This run uses the ASAP7 PDK with modified .lib files. The gates' delay, capacitance and power values were changed, so the results differ from those of the original ASAP7. The other PDK files (.lef, .gds, wire RC) are unchanged.

### config.mk
export PLATFORM = asap7
export DESIGN_NAME = mdu
export DESIGN_NICKNAME = d
export VERILOG_FILES = /design/src/rtl/mdu_pkg.sv /design/src/rtl/mdu_div_core.sv /design/src/rtl/mdu.sv
export SDC_FILE = /design/constraint.sdc
export NUM_CORES = 1
export LEC_CHECK = 0
export ABC_AREA = 1
export BUFFER_PORTS_ARGS = -buffer_cell BUFx3_ASAP7_75t_R
export CAP_MARGIN = 0
export CORE_MARGIN = 1
export CORE_UTILIZATION = 64
export CORNER = TC
export CTS_BUF_LIST = BUFx4_ASAP7_75t_R BUFx8_ASAP7_75t_R
export DETAILED_ROUTE_END_ITERATION = 16
export PLACE_DENSITY = 0.84
export SLEW_MARGIN = 20
export SYNTH_ARGS = -nofsm -noshare
export SYNTH_HDL_FRONTEND = slang
export SYNTH_HIERARCHICAL = 1
export SYNTH_MINIMUM_KEEP_SIZE = 0
export SYNTH_SLANG_ARGS = --single-unit
export TC_NLDM_LIB_FILES = /design/modified/asap7sc7p5t_AO_RVT_TT_nldm_211120.lib /design/modified/asap7sc7p5t_INVBUF_RVT_TT_nldm_220122.lib /design/modified/asap7sc7p5t_OA_RVT_TT_nldm_211120.lib /design/modified/asap7sc7p5t_SIMPLE_RVT_TT_nldm_211120.lib /design/modified/asap7sc7p5t_SEQ_RVT_TT_nldm_220123.lib
### constraint.sdc
# times in ps, capacitances in fF
create_clock -name clk -period 888 [get_ports clk]
set_clock_uncertainty 10 [all_clocks]
set_input_delay 44.4 -clock clk [delete_from_list [all_inputs] [get_ports clk]]
set_output_delay 44.4 -clock clk [all_outputs]
set_load 2 [all_outputs]
### src/rtl/mdu_pkg.sv
// Shared definitions for the MIPS-style multiply/divide unit: op codes, FSM states,
// iteration count and the divide-by-zero quotient.
package mdu_pkg;

    typedef enum logic [2:0] {
        OP_MULT  = 3'd0,
        OP_MULTU = 3'd1,
        OP_DIV   = 3'd2,
        OP_DIVU  = 3'd3,
        OP_MTHI  = 3'd4,
        OP_MTLO  = 3'd5,
        OP_RSV6  = 3'd6,
        OP_RSV7  = 3'd7
    } op_e;

    typedef enum logic {
        IDLE = 1'b0,
        RUN  = 1'b1
    } state_e;

    localparam int          ITER_CYCLES = 32;
    localparam int          CNT_W       = $clog2(ITER_CYCLES);
    localparam logic [CNT_W-1:0] CNT_LAST = CNT_W'(ITER_CYCLES - 1);
    localparam logic [31:0] DIV0_QUOT   = 32'hFFFF_FFFF;

    // Magnitude of v when it is to be read as two's complement, otherwise v unchanged.
    function automatic logic [31:0] mag(input logic [31:0] v, input logic is_signed);
        return (is_signed && v[31]) ? -v : v;
    endfunction

endpackage

### src/rtl/mdu_div_core.sv
// Unsigned restoring divider, one quotient bit per clock over ITER_CYCLES cycles.
// quotient/remainder are valid only while done is high (the final iteration cycle).
module mdu_div_core
    import mdu_pkg::*;
(
    input  logic        clk,
    input  logic        reset_n,
    input  logic        start,
    input  logic [31:0] dividend,
    input  logic [31:0] divisor,
    output logic [31:0] quotient,
    output logic [31:0] remainder,
    output logic        done
);

    logic             active;
    logic [CNT_W-1:0] cnt;
    logic [31:0]      rem_q, quo_q, div_q;
    logic [32:0]      trial, diff;
    logic             fits;
    logic [31:0]      rem_nx, quo_nx;

    // Shift the next dividend bit into the partial remainder and keep the subtraction
    // only when it does not go negative. rem_q < div_q always, so 32 bits suffice.
    always_comb begin
        trial  = {rem_q, quo_q[31]};
        diff   = trial - {1'b0, div_q};
        fits   = ~diff[32];
        rem_nx = fits ? diff[31:0] : trial[31:0];
        quo_nx = {quo_q[30:0], fits};
    end

    assign quotient  = quo_nx;
    assign remainder = rem_nx;
    assign done      = active && (cnt == CNT_LAST);

    // NOTE: sequential state uses non-blocking assignments so every register samples
    // pre-edge values, independent of statement order.
    always_ff @(posedge clk or negedge reset_n) begin
        if (!reset_n) begin
            active <= 1'b0;
            cnt    <= '0;
            rem_q  <= '0;
            quo_q  <= '0;
            div_q  <= '0;
        end else if (start) begin
            active <= 1'b1;
            cnt    <= '0;
            rem_q  <= '0;
            quo_q  <= dividend;
            div_q  <= divisor;
        end else if (active) begin
            rem_q  <= rem_nx;
            quo_q  <= quo_nx;
            cnt    <= cnt + 1'b1;
            if (done) active <= 1'b0;
        end
    end

endmodule

### src/rtl/mdu.sv
// Multiply/divide unit owning HI/LO: iterative shift-add multiply, restoring divide.
// Define MDU_FAST_MULT_EN to replace the iterative multiply with a single-cycle one.
module mdu
    import mdu_pkg::*;
(
    input  logic        clk,
    input  logic        reset_n,
    input  logic        start,
    input  logic [2:0]  op,
    input  logic [31:0] A,
    input  logic [31:0] B,
    output logic        busy,
    output logic        done,
    output logic [31:0] HI,
    output logic [31:0] LO
);

    state_e           state, state_nx;
    logic [CNT_W-1:0] cnt;
    op_e              op_in, op_q;
    logic             accept, iter_op, is_mult_q, last;
    logic             neg_q, a_neg_q, b_zero_q;
    logic [31:0]      mcand_q;
    logic [63:0]      prod_q, prod_step, prod_fin, mul_res;
    logic [32:0]      sum;
    logic [31:0]      quotient, remainder, q_fix, r_fix;
    logic             div_start, div_done;

    assign op_in     = op_e'(op);
    assign accept    = start && !busy;
    assign iter_op   = (op_in == OP_MULT) || (op_in == OP_MULTU) ||
                       (op_in == OP_DIV)  || (op_in == OP_DIVU);
    assign is_mult_q = (op_q == OP_MULT) || (op_q == OP_MULTU);
    assign last      = (cnt == CNT_LAST);
    assign div_start = accept && ((op_in == OP_DIV) || (op_in == OP_DIVU));

    mdu_div_core u_div (
        .clk       (clk),
        .reset_n   (reset_n),
        .start     (div_start),
        .dividend  (mag(A, op_in == OP_DIV)),
        .divisor   (mag(B, op_in == OP_DIV)),
        .quotient  (quotient),
        .remainder (remainder),
        .done      (div_done)
    );

    always_ff @(posedge clk or negedge reset_n) begin
        if (!reset_n) state <= IDLE;
        else          state <= state_nx;
    end

    // NOTE: a default assignment first keeps every path assigned, so no latch is inferred.
    always_comb begin
        state_nx = state;
        case (state)
            IDLE: if (accept && iter_op) state_nx = RUN;
            RUN:  if (last)              state_nx = IDLE;
            default:                     state_nx = IDLE;
        endcase
    end

    always_comb begin
        busy = (state == RUN);
    end

    // Radix-2 shift-add on magnitudes: multiplier sits in prod_q[31:0] and is
    // consumed LSB-first while the partial product grows into the upper half.
    always_comb begin
        sum       = {1'b0, prod_q[63:32]} + (prod_q[0] ? {1'b0, mcand_q} : 33'd0);
        prod_step = {sum, prod_q[31:1]};
`ifdef MDU_FAST_MULT_EN
        prod_fin  = {32'd0, mcand_q} * {32'd0, prod_q[31:0]};
`else
        prod_fin  = prod_step;
`endif
        mul_res   = neg_q ? -prod_fin : prod_fin;
        q_fix     = b_zero_q ? DIV0_QUOT : (neg_q ? -quotient : quotient);
        r_fix     = a_neg_q ? -remainder : remainder;
    end

    always_ff @(posedge clk or negedge reset_n) begin
        if (!reset_n) begin
            HI       <= '0;
            LO       <= '0;
            done     <= 1'b0;
            cnt      <= '0;
            op_q     <= OP_MULT;
            neg_q    <= 1'b0;
            a_neg_q  <= 1'b0;
            b_zero_q <= 1'b0;
            mcand_q  <= '0;
            prod_q   <= '0;
        end else begin
            done <= 1'b0;
            if (accept) begin
                case (op_in)
                    OP_MTHI: HI <= A;
                    OP_MTLO: LO <= A;
                    OP_MULT, OP_MULTU: begin
                        op_q    <= op_in;
                        neg_q   <= (op_in == OP_MULT) && (A[31] ^ B[31]);
                        mcand_q <= mag(A, op_in == OP_MULT);
                        prod_q  <= {32'd0, mag(B, op_in == OP_MULT)};
`ifdef MDU_FAST_MULT_EN
                        cnt     <= CNT_LAST;
`else
                        cnt     <= '0;
`endif
                    end
                    OP_DIV, OP_DIVU: begin
                        op_q     <= op_in;
                        neg_q    <= (op_in == OP_DIV) && (A[31] ^ B[31]);
                        a_neg_q  <= (op_in == OP_DIV) && A[31];
                        b_zero_q <= (B == 32'd0);
                        cnt      <= '0;
                    end
                    default: ;
                endcase
            end else if (state == RUN) begin
                cnt <= cnt + 1'b1;
                if (is_mult_q) prod_q <= prod_step;
                if (is_mult_q && last) begin
                    {HI, LO} <= mul_res;
                    done     <= 1'b1;
                end else if (!is_mult_q && div_done) begin
                    HI   <= r_fix;
                    LO   <= q_fix;
                    done <= 1'b1;
                end
            end
        end
    end

endmodule

### asap7_excerpts/config.mk
# Excerpt of asap7/config.mk
# A value set with ?= is a default, which the design's own settings replace.
export DONT_USE_CELLS          = *x1p*_ASAP7* *xp*_ASAP7*
export DONT_USE_CELLS          += SDF* ICG*
export IO_PLACER_H             ?= M4
export IO_PLACER_V             ?= M5
export PLACE_DENSITY ?= 0.60
export MIN_ROUTING_LAYER       ?= M2
export MIN_CLK_ROUTING_LAYER   ?= M4
export MAX_ROUTING_LAYER       ?= M7
### asap7_excerpts/tech.lef
# Excerpt of asap7/lef/asap7_tech_1x_201209.lef
LAYER M2
  TYPE ROUTING ;
  DIRECTION HORIZONTAL ;
  WIDTH 0.018 ;
  PITCH 0.045 0.036 ;
END M2
LAYER M3
  TYPE ROUTING ;
  DIRECTION VERTICAL ;
  PITCH 0.036 ;
  WIDTH 0.018 ;
END M3
LAYER M4
  TYPE ROUTING ;
  DIRECTION HORIZONTAL ;
  PITCH 0.048 ;
  WIDTH 0.024 ;
END M4
LAYER M5
  TYPE ROUTING ;
  DIRECTION VERTICAL ;
  PITCH 0.048 ;
  WIDTH 0.024 ;
END M5
LAYER M6
  TYPE ROUTING ;
  DIRECTION HORIZONTAL ;
  PITCH 0.064 ;
  WIDTH 0.032 ;
END M6
LAYER M7
  TYPE ROUTING ;
  DIRECTION VERTICAL ;
  PITCH 0.064 ;
  WIDTH 0.032 ;
  TYPE ROUTING ;
  DIRECTION VERTICAL ;
END M7
# Excerpt of asap7/lef/asap7sc7p5t_28_R_1x_220121a.lef
SITE asap7sc7p5t
  CLASS CORE ;
  SIZE 0.054 BY 0.270 ;
END asap7sc7p5t
### asap7_excerpts/setRC.tcl
# Excerpt of asap7/setRC.tcl
# kohm/um and fF/um, for estimates until the routed wires are extracted.
set_layer_rc -layer M2 -resistance 4.62311E-02 -capacitance 1.84542E-01
set_layer_rc -layer M3 -resistance 3.63251E-02 -capacitance 1.53955E-01
set_layer_rc -layer M4 -resistance 2.03083E-02 -capacitance 1.89434E-01
set_layer_rc -layer M5 -resistance 1.93005E-02 -capacitance 1.71593E-01
set_layer_rc -layer M6 -resistance 1.18619E-02 -capacitance 1.76146E-01
set_layer_rc -layer M7 -resistance 1.25311E-02 -capacitance 1.47030E-01
set_wire_rc -signal -resistance 3.23151E-02 -capacitance 1.73323E-01
set_wire_rc -clock -resistance 5.13971E-02 -capacitance 1.44549E-01
### asap7_excerpts/modified/cells.lib
/* modified .lib (not the original values) */
/* An excerpt, not the whole library; the values are the modified ones that the flow read. It holds,
   for a selection of cell families, the type with the most instances after synthesis (run 1). It
   also covers part of the worst setup path after synthesis (run 1). Delay tables are given for some
   arcs of that path, cut to the rows and columns near its slews and loads. Of an arc's conditions,
   only those that set its delay on the path are kept. Further tables are examples, with their first
   few index points only. Units and nominal conditions, the same in each file, are given once. Other
   cells, attributes and tables are omitted. */
/* /design/modified/asap7sc7p5t_AO_RVT_TT_nldm_211120.lib (modified) */
library (asap7sc7p5t_AO_RVT_TT_nldm_211120) {
  delay_model : table_lookup;
  capacitive_load_unit (1,ff);
  leakage_power_unit : "1pW";
  time_unit : "1ps";
  voltage_unit : "1V";
  input_threshold_pct_fall : 50;
  input_threshold_pct_rise : 50;
  nom_voltage : 0.7;
  output_threshold_pct_fall : 50;
  output_threshold_pct_rise : 50;
  slew_lower_threshold_pct_fall : 10;
  slew_lower_threshold_pct_rise : 10;
  slew_upper_threshold_pct_fall : 90;
  slew_upper_threshold_pct_rise : 90;
  lu_table_template (delay_template_7x7_x1) {
    variable_1 : input_net_transition;
    variable_2 : total_output_net_capacitance;
  }
  power_lut_template (power_template_7x7_x1) {
    variable_1 : input_transition_time;
    variable_2 : total_output_net_capacitance;
  }
  cell (AO21x1_ASAP7_75t_R) {
    area : 0.08748;
    leakage_power () {
      value : 87.3598;
    }
    pin (Y) {
      direction : output;
      function : "(A1 * A2) + (B)";
      max_capacitance : 46.08;
      internal_power () {
        related_pin : "B";
        when : "(!A1 * !A2)";
        rise_power (power_template_7x7_x1) {
          index_1 ("5, 10");
          index_2 ("0.72, 1.44");
          values ( \
            "0.113201, 0.117741", \
            "0.108541, 0.112825" \
          );
        }
      }
    }
    pin (A1) {
      direction : input;
      capacitance : 0.628308;
      rise_capacitance : 0.628308;
      fall_capacitance : 0.618651;
    }
    pin (A2) {
      direction : input;
      capacitance : 0.644123;
      rise_capacitance : 0.644123;
      fall_capacitance : 0.643659;
    }
    pin (B) {
      direction : input;
      capacitance : 0.644933;
      rise_capacitance : 0.637896;
      fall_capacitance : 0.644933;
    }
  }
  cell (AOI21x1_ASAP7_75t_R) {
    area : 0.11664;
    pin (Y) {
      direction : output;
      function : "(!A1 * !B) + (!A2 * !B)";
      max_capacitance : 23.04;
      timing () {
        related_pin : "A1";
        timing_sense : negative_unate;
        timing_type : combinational;
        cell_fall (delay_template_7x7_x1) {
          index_1 ("10, 20, 40");
          index_2 ("1.44, 2.88, 5.76, 11.52, 23.04");
          values ( \
            "9.22665, 12.5274, 19.026, 31.9231, 57.7669", \
            "11.7523, 15.1843, 21.6189, 34.5375, 60.3732", \
            "15.3119, 19.7946, 27.0411, 39.9074, 65.5468" \
          );
        }
      }
    }
    pin (A1) {
      direction : input;
      capacitance : 1.25715;
      rise_capacitance : 1.24168;
      fall_capacitance : 1.25715;
    }
    pin (A2) {
      direction : input;
      capacitance : 1.08852;
      rise_capacitance : 1.08852;
      fall_capacitance : 1.08759;
    }
    pin (B) {
      direction : input;
      capacitance : 1.28184;
      rise_capacitance : 1.28184;
      fall_capacitance : 1.27961;
    }
  }
}
/* /design/modified/asap7sc7p5t_INVBUF_RVT_TT_nldm_220122.lib (modified) */
library (asap7sc7p5t_INVBUF_RVT_TT_nldm_211120) {
  lu_table_template (delay_template_7x7_x1) {
    variable_1 : input_net_transition;
    variable_2 : total_output_net_capacitance;
  }
  cell (BUFx2_ASAP7_75t_R) {
    area : 0.0729;
    leakage_power () {
      value : 115.962;
    }
    pin (Y) {
      direction : output;
      function : "A";
      max_capacitance : 92.16;
    }
    pin (A) {
      direction : input;
      capacitance : 0.491537;
      rise_capacitance : 0.491537;
      fall_capacitance : 0.491492;
    }
  }
  cell (BUFx3_ASAP7_75t_R) {
    area : 0.08748;
    pin (Y) {
      direction : output;
      function : "A";
      max_capacitance : 92.16;
      timing () {
        related_pin : "A";
        timing_sense : positive_unate;
        timing_type : combinational;
        cell_rise (delay_template_7x7_x1) {
          index_1 ("5, 10");
          index_2 ("1.44, 2.88, 5.76, 11.52");
          values ( \
            "13.3422, 15.4364, 19.1089, 25.961", \
            "14.884, 16.9677, 20.638, 27.4977" \
          );
        }
      }
    }
    pin (A) {
      direction : input;
      capacitance : 0.579223;
      rise_capacitance : 0.579223;
      fall_capacitance : 0.579201;
    }
  }
  cell (INVx1_ASAP7_75t_R) {
    area : 0.04374;
    leakage_power () {
      value : 26.091;
    }
    pin (Y) {
      direction : output;
      function : "!A";
      max_capacitance : 46.08;
      timing () {
        related_pin : "A";
        timing_sense : negative_unate;
        timing_type : combinational;
        cell_rise (delay_template_7x7_x1) {
          index_1 ("10, 20");
          index_2 ("2.88, 5.76");
          values ( \
            "23.1993, 38.5089", \
            "28.3606, 43.4931" \
          );
        }
      }
    }
    pin (A) {
      direction : input;
      capacitance : 0.52074;
      rise_capacitance : 0.52074;
      fall_capacitance : 0.520503;
    }
  }
}
/* /design/modified/asap7sc7p5t_OA_RVT_TT_nldm_211120.lib (modified) */
library (asap7sc7p5t_OA_RVT_TT_nldm_211120) {
  lu_table_template (delay_template_7x7_x1) {
    variable_1 : input_net_transition;
    variable_2 : total_output_net_capacitance;
  }
  power_lut_template (power_template_7x7_x1) {
    variable_1 : input_transition_time;
    variable_2 : total_output_net_capacitance;
  }
  cell (OAI21x1_ASAP7_75t_R) {
    area : 0.11664;
    leakage_power () {
      value : 71.4434;
    }
    pin (Y) {
      direction : output;
      function : "(!A1 * !A2) + (!B)";
      max_capacitance : 46.08;
      timing () {
        related_pin : "A2";
        timing_sense : negative_unate;
        timing_type : combinational;
        cell_rise (delay_template_7x7_x1) {
          index_1 ("5, 10, 20, 40");
          index_2 ("1.44, 2.88, 5.76");
          values ( \
            "11.8515, 16.9169, 26.9565", \
            "13.0814, 18.1649, 28.2308", \
            "15.4878, 20.5705, 30.6452", \
            "19.2707, 25.1175, 35.4553" \
          );
        }
      }
      internal_power () {
        related_pin : "B";
        when : "(!A1 * A2)";
        rise_power (power_template_7x7_x1) {
          index_1 ("5, 10");
          index_2 ("0.72, 1.44");
          values ( \
            "0.316215, 0.319611", \
            "0.307004, 0.313155" \
          );
        }
      }
    }
    pin (A1) {
      direction : input;
      capacitance : 1.02341;
      rise_capacitance : 1.02341;
      fall_capacitance : 1.00929;
    }
    pin (A2) {
      direction : input;
      capacitance : 0.876297;
      rise_capacitance : 0.876297;
      fall_capacitance : 0.876228;
    }
    pin (B) {
      direction : input;
      capacitance : 1.15063;
      rise_capacitance : 1.14867;
      fall_capacitance : 1.15063;
    }
  }
}
/* /design/modified/asap7sc7p5t_SIMPLE_RVT_TT_nldm_211120.lib (modified) */
library (asap7sc7p5t_SIMPLE_RVT_TT_nldm_211120) {
  lu_table_template (delay_template_7x7_x1) {
    variable_1 : input_net_transition;
    variable_2 : total_output_net_capacitance;
  }
  cell (AND2x2_ASAP7_75t_R) {
    area : 0.08748;
    leakage_power () {
      value : 128.816;
    }
    pin (Y) {
      direction : output;
      function : "(A * B)";
      max_capacitance : 92.16;
    }
    pin (A) {
      direction : input;
      capacitance : 0.517159;
      rise_capacitance : 0.517159;
      fall_capacitance : 0.50301;
    }
    pin (B) {
      direction : input;
      capacitance : 0.563165;
      rise_capacitance : 0.562847;
      fall_capacitance : 0.563165;
    }
  }
  cell (AND3x1_ASAP7_75t_R) {
    area : 0.08748;
    pin (Y) {
      direction : output;
      function : "(A * B * C)";
      max_capacitance : 46.08;
      timing () {
        related_pin : "A";
        timing_sense : positive_unate;
        timing_type : combinational;
        cell_rise (delay_template_7x7_x1) {
          index_1 ("10, 20, 40, 80");
          index_2 ("0.72, 1.44, 2.88, 5.76");
          values ( \
            "18.7912, 21.8932, 27.0726, 36.6638", \
            "21.1127, 24.1256, 29.356, 38.9275", \
            "25.0598, 28.1631, 33.4598, 43.0483", \
            "30.3969, 33.5065, 38.8465, 48.6259" \
          );
        }
      }
    }
    pin (A) {
      direction : input;
      capacitance : 0.631038;
      rise_capacitance : 0.630339;
      fall_capacitance : 0.631038;
    }
    pin (B) {
      direction : input;
      capacitance : 0.591726;
      rise_capacitance : 0.591726;
      fall_capacitance : 0.578978;
    }
    pin (C) {
      direction : input;
      capacitance : 0.59095;
      rise_capacitance : 0.59095;
      fall_capacitance : 0.577026;
    }
  }
  cell (FAx1_ASAP7_75t_R) {
    area : 0.20412;
    pin (CON) {
      direction : output;
      function : "(!A * !B) + (!A * !CI) + (!B * !CI)";
      max_capacitance : 46.08;
      timing () {
        related_pin : "CI";
        timing_sense : negative_unate;
        timing_type : combinational;
        when : "(!A * B)";
        cell_rise (delay_template_7x7_x1) {
          index_1 ("20, 40");
          index_2 ("1.44, 2.88");
          values ( \
            "22.0269, 30.7023", \
            "27.0438, 35.7232" \
          );
        }
      }
    }
    pin (SN) {
      direction : output;
      function : "(A * B * !CI) + (A * !B * CI) + (!A * B * CI) + (!A * !B * !CI)";
      max_capacitance : 46.08;
    }
    pin (A) {
      direction : input;
      capacitance : 2.02793;
      rise_capacitance : 2.02385;
      fall_capacitance : 2.02793;
    }
    pin (B) {
      direction : input;
      capacitance : 2.21635;
      rise_capacitance : 2.2154;
      fall_capacitance : 2.21635;
    }
    pin (CI) {
      direction : input;
      capacitance : 1.65885;
      rise_capacitance : 1.65645;
      fall_capacitance : 1.65885;
    }
  }
  cell (MAJx2_ASAP7_75t_R) {
    area : 0.13122;
    leakage_power () {
      value : 155.346;
    }
    pin (Y) {
      direction : output;
      function : "(A * B) + (A * C) + (B * C)";
      max_capacitance : 92.16;
    }
    pin (A) {
      direction : input;
      capacitance : 0.663356;
      rise_capacitance : 0.662952;
      fall_capacitance : 0.663356;
    }
    pin (B) {
      direction : input;
      capacitance : 1.25176;
      rise_capacitance : 1.24183;
      fall_capacitance : 1.25176;
    }
    pin (C) {
      direction : input;
      capacitance : 1.0645;
      rise_capacitance : 1.0645;
      fall_capacitance : 1.06358;
    }
  }
  cell (NAND2x1_ASAP7_75t_R) {
    area : 0.08748;
    leakage_power () {
      value : 52.9166;
    }
    pin (Y) {
      direction : output;
      function : "(!A) + (!B)";
      max_capacitance : 46.08;
      timing () {
        related_pin : "A";
        timing_sense : negative_unate;
        timing_type : combinational;
        cell_rise (delay_template_7x7_x1) {
          index_1 ("5, 10, 20");
          index_2 ("0.72, 1.44, 2.88");
          values ( \
            "12.0374, 15.4759, 22.1824", \
            "14.0273, 17.5786, 24.2628", \
            "18.2708, 21.7552, 28.5222" \
          );
        }
      }
    }
    pin (A) {
      direction : input;
      capacitance : 0.940674;
      rise_capacitance : 0.940674;
      fall_capacitance : 0.906272;
    }
    pin (B) {
      direction : input;
      capacitance : 0.940814;
      rise_capacitance : 0.939401;
      fall_capacitance : 0.940814;
    }
  }
  cell (NOR2x1_ASAP7_75t_R) {
    area : 0.08748;
    leakage_power () {
      value : 40.2108;
    }
    pin (Y) {
      direction : output;
      function : "(!A * !B)";
      max_capacitance : 46.08;
    }
    pin (A) {
      direction : input;
      capacitance : 1.13154;
      rise_capacitance : 1.08903;
      fall_capacitance : 1.13154;
    }
    pin (B) {
      direction : input;
      capacitance : 1.14941;
      rise_capacitance : 1.14941;
      fall_capacitance : 1.14662;
    }
  }
  cell (NOR2x2_ASAP7_75t_R) {
    area : 0.1458;
    pin (Y) {
      direction : output;
      function : "(!A * !B)";
      max_capacitance : 92.16;
      timing () {
        related_pin : "B";
        timing_sense : negative_unate;
        timing_type : combinational;
        cell_rise (delay_template_7x7_x1) {
          index_1 ("20, 40, 80");
          index_2 ("5.76, 11.52, 23.04");
          values ( \
            "21.3519, 32.4943, 54.514", \
            "27.39, 38.8448, 60.9371", \
            "35.9354, 51.0008, 74.4728" \
          );
        }
      }
    }
    pin (A) {
      direction : input;
      capacitance : 2.18179;
      rise_capacitance : 2.10478;
      fall_capacitance : 2.18179;
    }
    pin (B) {
      direction : input;
      capacitance : 2.31744;
      rise_capacitance : 2.31744;
      fall_capacitance : 2.30918;
    }
  }
  cell (OR2x2_ASAP7_75t_R) {
    area : 0.08748;
    pin (Y) {
      direction : output;
      function : "(A) + (B)";
      max_capacitance : 92.16;
      timing () {
        related_pin : "B";
        timing_sense : positive_unate;
        timing_type : combinational;
        cell_fall (delay_template_7x7_x1) {
          index_1 ("10, 20, 40");
          index_2 ("1.44, 2.88, 5.76");
          values ( \
            "24.0987, 27.5225, 33.2169", \
            "27.3217, 30.7461, 36.4453", \
            "33.2661, 36.7419, 42.4701" \
          );
        }
      }
    }
    pin (A) {
      direction : input;
      capacitance : 0.445911;
      rise_capacitance : 0.436003;
      fall_capacitance : 0.445911;
    }
    pin (B) {
      direction : input;
      capacitance : 0.458272;
      rise_capacitance : 0.458272;
      fall_capacitance : 0.457212;
    }
  }
  cell (OR3x1_ASAP7_75t_R) {
    area : 0.08748;
    leakage_power () {
      value : 67.1748;
    }
    pin (Y) {
      direction : output;
      function : "(A) + (B) + (C)";
      max_capacitance : 46.08;
    }
    pin (A) {
      direction : input;
      capacitance : 0.520528;
      rise_capacitance : 0.520528;
      fall_capacitance : 0.518683;
    }
    pin (B) {
      direction : input;
      capacitance : 0.486695;
      rise_capacitance : 0.476734;
      fall_capacitance : 0.486695;
    }
    pin (C) {
      direction : input;
      capacitance : 0.486946;
      rise_capacitance : 0.476056;
      fall_capacitance : 0.486946;
    }
  }
  cell (TIEHIx1_ASAP7_75t_R) {
    area : 0.04374;
    leakage_power () {
      value : 0.412112;
    }
    pin (H) {
      direction : output;
      function : "1";
    }
  }
  cell (XOR2x2_ASAP7_75t_R) {
    area : 0.16038;
    leakage_power () {
      value : 210.58;
    }
    pin (Y) {
      direction : output;
      function : "(A * !B) + (!A * B)";
      max_capacitance : 92.16;
      timing () {
        related_pin : "A";
        timing_sense : positive_unate;
        timing_type : combinational;
        when : "!B";
        cell_rise (delay_template_7x7_x1) {
          index_1 ("5, 10, 20");
          index_2 ("1.44, 2.88, 5.76");
          values ( \
            "25.533, 29.8633, 37.2847", \
            "26.8701, 31.1975, 38.6188", \
            "29.3494, 33.6566, 41.052" \
          );
        }
      }
    }
    pin (A) {
      direction : input;
      capacitance : 0.764295;
      rise_capacitance : 0.696492;
      fall_capacitance : 0.764295;
    }
    pin (B) {
      direction : input;
      capacitance : 0.806786;
      rise_capacitance : 0.806786;
      fall_capacitance : 0.8004;
    }
  }
}
/* /design/modified/asap7sc7p5t_SEQ_RVT_TT_nldm_220123.lib (modified) */
library (asap7sc7p5t_SEQ_RVT_TT_nldm_220123) {
  lu_table_template (delay_template_7x7) {
    variable_1 : input_net_transition;
    variable_2 : total_output_net_capacitance;
  }
  power_lut_template (passive_power_template_7x1) {
    variable_1 : input_transition_time;
  }
  cell (DFFASRHQNx1_ASAP7_75t_R) {
    area : 0.37908;
    leakage_power () {
      value : 230.844;
    }
    pin (QN) {
      direction : output;
      function : "IQN";
      max_capacitance : 46.08;
      timing () {
        related_pin : "CLK";
        timing_sense : non_unate;
        timing_type : rising_edge;
        cell_fall (delay_template_7x7) {
          index_1 ("5, 10");
          index_2 ("0.72, 1.44");
          values ( \
            "37.6677, 41.8558", \
            "38.9, 43.0977" \
          );
        }
      }
    }
    pin (CLK) {
      direction : input;
      capacitance : 0.407351;
      rise_capacitance : 0.407351;
      fall_capacitance : 0.405764;
      internal_power () {
        when : "(!D * !RESETN * !SETN * !QN)";
        rise_power (passive_power_template_7x1) {
          index_1 ("5, 10, 20");
          values ( \
            "0.165549, 0.163747, 0.160721" \
          );
        }
      }
    }
    pin (D) {
      direction : input;
      capacitance : 0.494278;
      rise_capacitance : 0.494278;
      fall_capacitance : 0.491704;
    }
    pin (RESETN) {
      direction : input;
      capacitance : 0.651015;
      rise_capacitance : 0.651015;
      fall_capacitance : 0.648845;
    }
    pin (SETN) {
      direction : input;
      capacitance : 0.949916;
      rise_capacitance : 0.947971;
      fall_capacitance : 0.949916;
    }
    ff (IQN,IQNN) {
      clear : "!SETN";
      clocked_on : "CLK";
      next_state : "!D";
      preset : "!RESETN";
    }
  }
}
The following results are with the modified .lib, not the original.
======== Cells and area after synthesis (run 1), for the excerpt's cell types ========
instances and area
  library cell      count  area of all instances (µm²)
  INVx1             532    23.270
  AO21x1            305    26.681
  AND2x2            294    25.719
  NOR2x1            293    25.632
  DFFASRHQNx1       274    103.868
  AOI21x1           237    27.644
  OAI21x1           231    26.944
  AND3x1            185    16.184
  BUFx2             171    12.466
  NAND2x1           135    11.810
  XOR2x2            127    20.368
  OR3x1             30     2.624
  NOR2x2            17     2.479
  MAJx2             14     1.837
  OR2x2             10     0.875
  BUFx3             7      0.612
  FAx1              2      0.408
  TIEHIx1           2      0.087
  other types (34)  578    75.758
  total             3444   405.266

======== Cell delays on the worst setup path before layout (run 1) ========
No wires, ideal clock.
start of the path
  kind .................................... reg2reg
  launch clock arrival .................... 0.0 ps
arcs
  library cell    pins     edges       slew at the input (ps)  fanout  load (fF)  cell delay (ps)  output arrival (ps)
  DFFASRHQNx1     CLK->QN  rise->fall  0.0                     2       1.33       40.0             40.0
  INVx1           A->Y     fall->rise  19.2                    4       3.34       30.4             70.4
  NOR2x1          B->Y     rise->fall  44.0                    1       1.66       20.8             91.2
  FAx1            CI->CON  fall->rise  22.0                    2       1.62       23.6             114.8
  OAI21x1         B->Y     rise->fall  38.3                    2       1.76       18.3             133.1
  AOI21x1         A1->Y    fall->rise  20.7                    3       3.03       18.2             151.3
  AOI21x1         A1->Y    rise->fall  26.8                    3       2.52       15.8             167.1
  OAI21x1         A2->Y    fall->rise  19.3                    4       3.13       21.3             188.4
  AOI21x1         A1->Y    rise->fall  31.6                    5       7.68       29.1             217.4
  NOR2x2          B->Y     fall->rise  42.9                    9       9.85       36.3             253.8
  OAI21x1         A1->Y    rise->fall  50.9                    2       1.67       16.3             270.1
  AND2x2          A->Y     fall->fall  18.7                    2       1.16       19.7             289.8
  [4 not listed]  -        -           -                       -       -          -                -
  AND3x1          A->Y     rise->rise  14.0                    4       2.66       27.2             414.7
  AND3x1          A->Y     rise->rise  23.8                    3       1.96       26.8             441.5
  AND2x2          B->Y     rise->rise  19.2                    4       2.66       21.8             463.3
  AND3x1          A->Y     rise->rise  14.0                    1       0.58       19.1             482.4
  BUFx3           A->Y     rise->rise  9.8                     8       5.50       20.2             502.6
  AND3x1          A->Y     rise->rise  17.6                    4       3.49       30.9             533.5
  AO21x1          A1->Y    rise->rise  29.2                    5       4.80       30.5             564.0
  AOI21x1         A2->Y    rise->fall  36.3                    2       1.54       13.0             577.0
  OR2x2           B->Y     fall->fall  17.5                    1       1.09       25.7             602.7
  AOI21x1         A2->Y    fall->rise  10.1                    1       1.15       10.5             613.2
  OAI21x1         B->Y     rise->fall  17.3                    1       1.09       11.7             624.9
  AOI21x1         A2->Y    fall->rise  12.9                    1       0.49       9.0              633.9
end of the path
  arrival time ............................ 633.9 ps
  data required time ...................... 864.3 ps
  path slack .............................. 230.4 ps

The following results are with the modified .lib, not the original.
==> impl_results.md, run 1 <==
- Power after layout: 4.027 mW
- Largest net degree at the start of global routing: between 100 and 150
- Slew @ Worst Pin: 274.2 ps
- Leakage power: 233.3 nW
- Req. time, crit path: approximately 940 ps
- Drt pass-1 iters: 6
- Ys async rst share: 100.0%
- Hold Path Origin: B[2]
- TritonCTS clock tree: done
- Hold slack: 3.424 ps
- Peak VDD IR: 4.199 mV
- Yosys warns: 33
- Core area: 623.7 µm²
- CP delay by family, top: simple AND/OR/NAND/NOR gates
- Avg WL per Cell: 2.678 µm
- Design area: 437.7 µm²
- Vias in the first global route: 27700
- # IOs: 136
- End of the worst hold path: prod_q[2]
- CTS root buf: BUFx8
- Share of cells above drive strength 1: 28.32%
- Rows: 92
- Non-Filler Instances: slightly above 4000
- CP arrival: 813 ps
- Global route overflow: 0
- Clock buffer depth: 3
- # Post-CTS Setup Buffers: 0
- Final Wtd Congestion: 0.6398
- Nets: 3844
- Net Sw Power: around 2.3 mW
- Synthesis-to-finish area growth: 7.997%
- 1st-iter DRT viols: 917
- Avg Synthesized Cell Area: 0.1177 µm²
- Clock transition at path regs: roughly 13 ps
- Post-route DRC: 0
- Area of the mapped netlist: about 410 µm²
- Worst stage delay on the critical path: between 50 and 60 ps
- Startpoint type of the worst setup path: flip-flop
- Port bufs: approximately 140
- H-tree depth: 2
- Total CTS buffers: 38
- Slew headroom: 14.31%
- RSZ-0062 raised after global routing: false
- Initial Utilization: 64.97%
- Critical path depth: 24
- Setup TNS Final: 0 ps
- Critical path capture point type: flip-flop
- Switching Share: a little under three fifths
- CP Cell Sequence: INVx1, NOR2x1, FAx1, OAI21x1, AOI21x1, AOI21x1, OAI21x1, AOI21x1, NOR2x2, NOR2x1, INVx1, AND3x1, AND3x1, AND3x1, AND3x1, AND3x1, AND3x1, AND3x1, AND4x1, AOI21x1, OR2x2, AOI21x1, OAI21x1, AOI21x1
- DR vias/cell: 8.050
- CP Class: reg2reg
- Ant diodes: 0
- Logic pwr share: 79.2%
- Vias: ~32000
- Reg2reg start: u_div/quo_q[31]
- Detail Placement HPWL: between 8 and 9 mm
- First-pass GRT wire length: 15.84 mm
- Final Hold Vio Count: 0
- Routed Antenna Nets: 0
- Placed cells: 3917
- Top FF cell, synth: DFFASRHQNx1
- Synth Register Bits: ~270
- Fin crit share: 86.21%
- Flop pwr share: 13.7%
- Worst path most repeated cell: AND3x1
- Die Area: 737.9 µm²
- Final setup violation count: 0
- Register area share after synthesis: 25.63%
- Highest Clock Rate: around 1300 MHz
- Fill count: 3452
- Clock Power Share: between 7 and 8%
- Status: finished, final reports clean
- Worst reg2reg endpoint: LO[31]
- Worst-path cell with the longest stage delay: NOR2x2
- Max Slew Vio Count: 0
- DRT Wirelength: 10.80 mm
- Hold WC Path Type: in2reg
- Clk Latency, worst-skew pair: 74 ps
- Power Dens Cells: 9201 mW/mm²
- Vert. Die Dim: about 27 µm
- FF-to-FF setup slack: 122 ps
- P_int: ~1.8 mW
- Worst hold path stage count: 3
- Post-CTS Resized: 0
- Fin crit period: 765.6 ps
- Clk sink count: between 200 and 300
- Number of max-cap violations: 0
- Synth cell types: 52
- Gate Count Post-Synth: 3444
- Worst path buffer plus inverter count: 2
- Area post-placement: 423.2 µm²
- CP max FO: 14
- Worst reg2reg path depth: 24
- GRT Total Usage: 17.25%
- Die width: 27.16 µm
[power groups by stage]
stage | Combinational, mW | Sequential, mW | Clock, mW
after detailed placement | 3.13 | 0.550 | 0
after global placement | 3.11 | 0.546 | 0
after floorplan | 2.76 | 0.508 | 0
after global routing | 3.30 | 0.561 | 0.301
after CTS | 3.14 | 0.548 | 0.287
final | 3.19 | 0.551 | 0.288
[synthesized netlist by cell type, types with 2 or more instances]
library cell / count / share of area (%)
AND2x2: 294 / 6.3
AND2x4: 2 / 0.072
AND3x1: 185 / 4.0
AND4x1: 23 / 0.58
AND5x1: 7 / 0.20
AO21x1: 305 / 6.6
AO221x1: 52 / 1.9
AO22x1: 9 / 0.29
AO31x2: 25 / 1.4
AO32x1: 39 / 1.1
AOI211x1: 12 / 0.52
AOI21x1: 237 / 6.8
AOI22x1: 33 / 1.2
BUFx12f: 4 / 0.26
BUFx2: 171 / 3.1
BUFx3: 7 / 0.15
BUFx4: 2 / 0.050
BUFx6f: 4 / 0.14
DFFASRHQNx1: 274 / 26
FAx1: 2 / 0.10
INVx1: 532 / 5.7
INVx2: 26 / 0.37
INVx4: 2 / 0.043
MAJx2: 14 / 0.45
NAND2x1: 135 / 2.9
NAND2x2: 15 / 0.54
NAND3x1: 3 / 0.12
NOR2x1: 293 / 6.3
NOR2x2: 17 / 0.61
NOR3x1: 4 / 0.16
NOR3x2: 9 / 0.65
OA21x2: 195 / 4.9
OA22x2: 17 / 0.61
OAI21x1: 231 / 6.6
OAI22x1: 39 / 1.4
OR2x2: 10 / 0.22
OR3x1: 30 / 0.65
OR4x1: 2 / 0.050
TIEHIx1: 2 / 0.022
XNOR2x1: 3 / 0.13
XNOR2x2: 37 / 1.5
XOR2x1: 5 / 0.22
XOR2x2: 127 / 5.0
[layer usage]
| layer | global-route usage [%] | vias up | wire length, µm |
|---|---|---|---|
| M7 | 0 | - | 0 |
| M6 | 0 | 0 | 3 |
| M5 | 3.582 | 4 | 310 |
| M4 | 5.715 | 220 | 1828 |
| M3 | 35.27 | 2867 | 5281 |
| M2 | 39.67 | 17550 | 3372 |
| M1 | - | 11810 | - |
[worst max path at each step]
stage,start,to,slack (ps)
floorplan,u_div/quo_q[31],HI[25],230
global placement,u_div/quo_q[31],LO[27],152
detailed placement,u_div/quo_q[31],LO[31],139
CTS,u_div/quo_q[31],LO[31],135
global route,u_div/quo_q[31],LO[31],100
finish,u_div/quo_q[31],LO[31],122
[layout make-up]
class                   instances  area [µm²]  area share [%]
multi-input cells            2418       261.2           59.69
flip-flops and latches        274       103.9           23.73
inverters                     561       25.18           5.753
repair buffers                205       18.25           4.171
tie cells                     274       11.98           2.738
clock buffers                  60       9.914           2.265
well taps                     231       6.736           1.539
clock inverters                 8      0.4957          0.1133
[logic make-up after synthesis]
kind of cell / after synthesis / share of synthesized area [%]
compound gates: 1198 / 33.57
simple gates: 1032 / 23.50
buf+inv: 750 / 9.886
flops: 274 / 25.63
xor+xnor: 172 / 6.836
fa+ha+maj: 16 / 0.5540
other cells: 2 / 0.02159
[state kept, by name, summed over array words and instances (netlist names)]
signal	cells
u_div/cnt	5
prod_q	64
busy	1
u_div/div_q	32
b_zero_q	1
a_neg_q	1
mcand_q	32
u_div/quo_q	32
neg_q	1
cnt	5
op_q	2
HI	32
u_div/active	1
LO	32
u_div/rem_q	32
done	1
[worst register-to-register path, stage delays in order (launching register included)]
cell and delay, ps:
DFFASRHQNx1 43, INVx1 33, NOR2x1 23, FAx1 26, OAI21x1 20, AOI21x1 20
AOI21x1 18, OAI21x1 25, AOI21x1 32, NOR2x2 51, NOR2x1 52, INVx1 45
AND3x1 33, AND3x1 25, AND3x1 29, AND3x1 31, AND3x1 30, AND3x1 30
AND3x1 41, AND4x1 47, AOI21x1 15, OR2x2 34, AOI21x1 11, OAI21x1 14
AOI21x1 13
[repair_timing]
item                                    CTS  global route
endpoints found under the hold margin   131             3
endpoints found under the setup margin    0             0
hold buffers                             37             3
[through the flow]
step                      util [%]  setup WS [ps]
after floorplan                  -          230.4
after global placement       67.84          151.7
after detailed placement     67.84          139.5
after CTS                    69.94          135.0
after global routing         70.17          99.66
final                        70.17          122.4
[placed cells by master (no fill, tap or decap), types with 10 or more instances in the layout]
master,instances
AND4x1,23
AO21x1,305
NAND2x2,15
AOI21x1,237
MAJx2,14
OR3x1,30
AO32x1,39
BUFx3,155
XNOR2x2,37
OAI21x1,231
OAI22x1,39
AND3x1,185
AO31x2,25
XOR2x2,127
OA21x2,195
INVx2,36
OA22x2,17
NOR2x2,17
AOI211x1,12
INVx1,525
AOI22x1,33
NAND2x1,135
TIEHIx1,274
BUFx8,52
DFFASRHQNx1,274
AO221x1,52
BUFx2,40
OR2x2,10
NOR2x1,293
AND2x2,294
No activity file was read; power rests on OpenSTA's default activity.
==> run 2, diff against run 1 <==
--- a/config.mk
+++ b/config.mk
@@ -14,6 +14,7 @@
 export CTS_BUF_LIST = BUFx4_ASAP7_75t_R BUFx8_ASAP7_75t_R
 export DETAILED_ROUTE_END_ITERATION = 16
 export PLACE_DENSITY = 0.84
+export REMOVE_ABC_BUFFERS = 1
 export SLEW_MARGIN = 20
 export SYNTH_ARGS = -nofsm -noshare
 export SYNTH_HDL_FRONTEND = slang
The following results are with the modified .lib, not the original.
==> run 2 against run 1 <==
  * Total power is 0.64% higher
  * Utilization up 0.065 points
  * Global-route usage shrank 0.24 points
  * Cell count grew 0.30%
  * Hold slack worse by 0.92 ps
  * Largest power group unchanged
  * Highest routed layer unchanged
==> impl_results.md, run 2 (same netlist as run 1, synthesis figures left out) <==
- Dpl ws: ~120 ps
- Area post-placement: between 400 and 500 µm²
- Vias in the first global route: 27960
- CP arrival: roughly 820 ps
- Worst hold path stage count: 3
- Routed M2 length: 3.383 mm
- M3 WL: 5.188 mm
- WL M4: 1.751 mm
- CTS root buf: BUFx8
- Most common cell after layout, fill and taps aside: INVx1
- Synthesis-to-finish area growth: 8.098%
- Peak VDD IR: 4.515 mV
- Vias: 32920
- Final Hold Vio Count: 0
- # IOs: 136
- CP max FO: 14
- Req. time, crit path: roughly 940 ps
- Ant diodes: 0
- Highest Clock Rate: 1301 MHz
- DR vias/cell: 8.142
- Status: finished, final reports clean
- Clk Latency, worst-skew pair: roughly 74 ps
- Clock buffer depth: 3
- # Post-CTS Setup Buffers: 0
- Routed Antenna Nets: 0
- Worst reg2reg path depth: 24
- Clk sink count: 274
- Nets: 3854
- Startpoint type of the worst setup path: flip-flop
- Drt pass-1 iters: 5
- Largest Register: prod_q
- Most frequent cells in the layout: INVx1, AO21x1, AND2x2
- Setup ws final: 119.3 ps
- Worst stage delay on the critical path: about 56 ps
- Total CTS buffers: 38
- Post-CTS Resized: 0
- Design area: 438.1 µm²
- Final Wtd Congestion: 0.6578
- Largest net degree at the start of global routing: 108
- Slew @ Worst Pin: 246.7 ps
- Hold WC Path Type: in2reg
- Number of max-cap violations: 0
- Critical path capture point type: flip-flop
- Leakage power: roughly 230 nW
- Core area: 623.7 µm²
- Max Slew Vio Count: 0
- Share of cells above drive strength 1: ~29%
- Cts hold-fix bufs: 43
- Fin crit period: 768.7 ps
- Max reg flops: 64
- 1st-iter DRT viols: 800
- Final setup violation count: 0
- Die Area: 737.9 µm²
- Port bufs: 135
- Power Dens Cells: 9251 mW/mm²
- DRT Wirelength: 10.63 mm
- RSZ-0062 raised after global routing: false
- Die width: 27.16 µm
- CP Cell Sequence: INVx1, NOR2x1, FAx1, OAI21x1, AOI21x1, AOI21x1, OAI21x1, AOI21x1, NOR2x2, NOR2x1, INVx1, AND3x1, AND3x1, AND3x1, AND3x1, AND3x1, AND3x1, AND3x1, AND4x1, AOI21x1, OR2x2, AOI21x1, OAI21x1, AOI21x1
- Setup TNS Final: 0 ps
- GRT Total Usage: 17.01%
- Fin crit share: 86.57%
- Power after layout: 4.053 mW
- Avg WL per Cell: ~2.6 µm
- TritonCTS clock tree: done
- Post-route DRC: 0
- Initial Utilization: 64.97%
- Rows: between 90 and 100
- FF-to-FF setup slack: around 120 ps
- Worst-path cell with the longest stage delay: NOR2x1
- Global route overflow: 0
- Vert. Die Dim: 27.16 µm
- Worst path most repeated cell: AND3x1
- Detail Placement HPWL: 8.119 mm
- CP Class: reg2reg
- Clock transition at path regs: 13 ps
- Slew headroom: 22.91%
- First-pass GRT wire length: between 15 and 20 mm
- H-tree depth: 2
## run 2: changes by cell type in the layout (fill, tap and decap cells not counted)
cell	change
BUFx8	-5
INVx5	+1
BUFx4	+1
BUFx3	+7
BUFx12f	-2
BUFx16f	+2
INVx1	-1
BUFx2	+5
BUFx6f	-1
BUFx12	-1
INVx4	+2
INVx2	+4
## run 2: report_power, final
part | internal [mW] | total (mW) | switching [mW]
combinational | 1.23 | 3.22 | 1.99
clock | 0.144 | 0.283 | 0.138
sequential | 0.373 | 0.555 | 0.182
## run 2: metrics by stage
stage | utilization (%) | hold slack (ps) | std cells
3_5_place_dp | 67.94 | 30.95 | 3924
4_1_cts | 70.06 | 0.01376 | 4037
2_1_floorplan | - | 19.16 | 3527
3_3_place_gp | 67.94 | 30.45 | 3924
5_1_grt | 70.24 | 0.2518 | 4043
6_report | 70.24 | 2.500 | 4043
## run 2: worst paths after layout
kind	endpoint	from
worst max-delay path	LO[27]	u_div/quo_q[31]
worst min register to register	LO[2]	LO[2]
worst min-delay path	LO[24]	A[24]
max in group asynchronous	prod_q[3]	reset_n
min in group asynchronous	HI[25]	reset_n
worst max register to register	LO[27]	u_div/quo_q[31]
## run 2: final cells by class
type | instances | area [µm²]
Clock buffer | 56 | 9.142
Clock inverter | 14 | 0.9477
Fill cell | 3437 | 185.6
Inverter | 561 | 25.19
Multi-Input combinational cell | 2418 | 261.2
Sequential cell | 274 | 103.9
Tap cell | 231 | 6.736
Tie cell | 274 | 11.98
Timing Repair Buffer | 215 | 18.97
## run 2: worst max-delay path, delay by kind of cell (launching register included)
family,cells,cell delay (ps)
DFF,1,44
buffers and inverters,2,78
adders and majority gates,1,25
AOI/OAI and AO/OA,9,164
and+or+nand+nor,12,423
## run 2: per-layer routing
layer | global-route usage [%] | part of all wire (%)
M2 | 40.65 | 32
M5 | 3.098 | 2.8
M3 | 34.78 | 49
M4 | 4.401 | 16
M7 | 0 | 0
M6 | 0 | 0.12
==> run 3, diff against run 2 <==
--- a/config.mk
+++ b/config.mk
@@ -5,7 +5,6 @@
 export SDC_FILE = /design/constraint.sdc
 export NUM_CORES = 1
 export LEC_CHECK = 0
-export ABC_AREA = 1
 export BUFFER_PORTS_ARGS = -buffer_cell BUFx3_ASAP7_75t_R
 export CAP_MARGIN = 0
 export CORE_MARGIN = 1
The following results are with the modified .lib, not the original.
==> run 3 against run 2 <==
  * The run now ends with max-slew violations unresolved
  * Clock power fell by 4%
  * Hold slack improved by 2.3 ps
  * Critical endpoint is now HI[26]
  * Worst setup slack got worse by 100 ps
  * Die area fell by 0.96%
  * Routed wire length fell by 5.7%
  * Cell count fell by 11%
  * Combinational power barely moved
  * Utilization fell by 1.8 points
  * Critical path depth did not move
==> impl_results.md, run 3 <==
- Vias: between 30000 and 40000
- Port bufs: 135
- Logic pwr share: 78.0%
- Final setup violation count: 0
- Reg2reg start: u_div/div_q[0]
- Worst path most repeated cell: AND2x2
- Area post-placement: 413.2 µm²
- Routed Antenna Nets: 0
- Switching Share: 49.80%
- Largest net degree at the start of global routing: 132
- Top cell type's share of synthesized area: 25.90%
- Clock transition at path regs: approximately 12 ps
- First-pass GRT wire length: approximately 15 mm
- Status: finished, violations left
- Placed cells: 3514
- Fin crit share: between 90% and 100%
- Hold slack: 4.831 ps
- Vert. Die Dim: 27.03 µm
- Most frequent cells in the layout: INVx1, DFFASRHQNx1, TIEHIx1
- Nets: 3470
- CTS root buf: BUFx8
- Setup ws final: 19.32 ps
- # IOs: 136
- Critical path capture point type: flip-flop
- FF-to-FF setup slack: between 15 and 20 ps
- Slew headroom: -3.248%
- Req. time, crit path: between 900 and 1000 ps
- Share of cells above drive strength 1: 36.37%
- Post-synthesis adder-cell area fraction: 0.8870%
- Top FF cell, synth: DFFASRHQNx1
- CP arrival: 913 ps
- Post-route DRC: 0
- Design area: between 400 and 500 µm²
- CP Cell Sequence: INVx1, AND2x2, FAx1, MAJx2, OA211x2, OAI21x1, AND2x2, OA211x2, XNOR2x2, INVx4, AND2x2, XNOR2x1, OR5x1, OR5x1, OR5x1, OR2x2, OR4x1, NOR2x2, AO21x1, OA21x2, XOR2x2, AND2x2, OR4x1, AOI22x1
- H-tree depth: 2
- Simple-gate share of the synthesized area: 23.72%
- CP max FO: 14
- Power Dens Cells: 9798 mW/mm²
- Vias in the first global route: between 20000 and 30000
- TritonCTS clock tree: done
- Ranking of synthesized cells by area: DFFASRHQNx1, XNOR2x2, AO21x1, BUFx2, AND2x2
- # Post-CTS Setup Buffers: 0
- Avg WL per Cell: 2.780 µm
- Total CTS buffers: 38
- Synth Register Bits: between 200 and 300
- Post-synth top cells: INVx1, DFFASRHQNx1, XNOR2x2
- Synthesis-to-finish area growth: 6.013%
- Detail Placement HPWL: 7.346 mm
- Die Area: 730.8 µm²
- Most numerous cell in the Yosys netlist: INVx1
- Worst-path cell with the longest stage delay: OR5x1
- Startpoint type of the worst setup path: flip-flop
- 1st-iter DRT viols: 986
- Hold WC Path Type: in2reg
- Yosys warns: 33
- Global route overflow: 0
- XOR/XNOR share of the synthesized area: 15.45%
- Ys async rst share: 100.0%
- Flop pwr share: 15.5%
- Avg Synthesized Cell Area: between 0.1 and 0.15 µm²
- Dpl ws: 21.30 ps
- Worst stage delay on the critical path: 66 ps
- Post-synthesis compound-gate area fraction: 26.05%
- Net Sw Power: 2.075 mW
- CP Class: reg2reg
- Critical Path Source: u_div/div_q[0]
- Fin crit period: 868.7 ps
- Clk Latency, worst-skew pair: 74 ps
- Clk sink count: 274
- Highest Clock Rate: ~1200 MHz
- Final Wtd Congestion: 0.6435
- Power after layout: 4.166 mW
- Core area: 621.1 µm²
- Area of the mapped netlist: 401.1 µm²
- Max reg flops: 64
- Final Hold Vio Count: 0
- Fill count: 3143
- Leakage power: 231.2 nW
- Non-Filler Instances: between 3000 and 4000
- Max Slew Vio Count: 14
- GRT Total Usage: about 16%
- Hold Path Origin: B[0]
- Synth cell types: 46
- Post-synth top area cell: DFFASRHQNx1
- P_int: 2.091 mW
- DRT Wirelength: 10.02 mm
- Largest family of logic cells by synthesized area: compound AO/OA/AOI/OAI gates
- Most common cell after layout, fill and taps aside: INVx1
- Clock Power Share: between 6 and 7%
- Largest Register: prod_q
- Initial Utilization: 64.58%
- Slew @ Worst Pin: 330.4 ps
- Ant diodes: 0
- Die width: roughly 27 µm
- Drt pass-1 iters: 5
- Peak VDD IR: about 5.4 mV
- RSZ-0062 raised after global routing: false
- Failing checks: max-slew violations
- Rows: 92
- Number of max-cap violations: 0
- Clock buffer depth: 3
- Register area share after synthesis: 25.90%
- Gate Count Post-Synth: 3163
- DR vias/cell: 8.784
run 3: cell count changes after synthesis, moves of 47 or more:
| cell | before | now |
|---|---|---|
| OR3x1 | 30 | 174 |
| OA211x2 | 1 | 122 |
| AOI21x1 | 237 | 106 |
| NOR2x1 | 293 | 95 |
| INVx1 | 532 | 283 |
| BUFx2 | 171 | 246 |
| XOR2x2 | 127 | 74 |
| OAI21x1 | 231 | 60 |
| OR4x1 | 2 | 49 |
| XNOR2x2 | 37 | 271 |
| OR2x2 | 10 | 75 |
| AND2x2 | 294 | 184 |
run 3: cell families (layout without fill, tap and decap cells):
kind of cell	count (synthesis)	after routing
flops	274	274
simple gates	1026	1026
xor+xnor	383	383
other cells	2	274
fa+ha+maj	26	26
buf+inv	547	532
compound gates	905	905
run 3: worst paths after layout:
kind,endpoint,cells after the start
max in group asynchronous,HI[9],6
min in group asynchronous,u_div/div_q[9],4
max reg2reg,HI[26],24
min,prod_q[0],4
max,HI[26],24
min reg2reg,LO[24],1
run 3: power groups by stage:
stage / Combinational, mW / Clock, mW / Sequential [mW]
floorplan: 2.71 / 0 / 0.661
global placement: 3.13 / 0 / 0.635
detailed placement: 3.18 / 0 / 0.644
CTS: 3.19 / 0.271 / 0.640
global route: 3.35 / 0.285 / 0.658
finish: 3.25 / 0.272 / 0.645
run 3: per-stage QoR:
stage          util [%]  setup TNS [ps]
2_1_floorplan         -          -52482
3_3_place_gp      66.48               0
3_5_place_dp      66.53               0
4_1_cts           68.33               0
5_1_grt           68.46               0
6_report          68.46               0
run 3: timing repair:
action                     in CTS  in global routing
setup endpoints to repair       0                  1
hold buffers                   24                  2
gates resized for setup         0                  1
hold endpoints to repair       82                 30
run 3: per-layer routing:
| layer | up-vias | wire length, µm | GRT usage, % |
|---|---|---|---|
| M3 | 2995 | 5104 | 33.85 |
| M5 | 6 | 333 | 3.384 |
| M7 | - | 9 | 0 |
| M2 | 17170 | 3022 | 35.97 |
| M6 | 2 | 2 | 0 |
| M1 | 11180 | - | - |
| M4 | 300 | 1549 | 4.254 |
run 3: worst max-delay path, delay by kind of cell (launching register included):
family,cells,cell delay (ps)
flip-flops,1,44
buffers and inverters,2,68
XOR/XNOR,3,103
AND/OR/NAND/NOR,11,434
AO/OA/AOI/OAI,6,137
adder cells (fa/ha/maj),2,45
run 3: final cells by class:
type                    count  area (µm²)  area share, %
repair buffers            186       16.83          3.957
flip-flops and latches    274       103.9          24.43
tie cells                 274       11.98          2.819
inverters                 284       12.55          2.952
multi-input cells        2340       265.2          62.37
clock inverters             9      0.5832         0.1372
clock buffers              53       8.835          2.078
well taps                 184       5.365          1.262
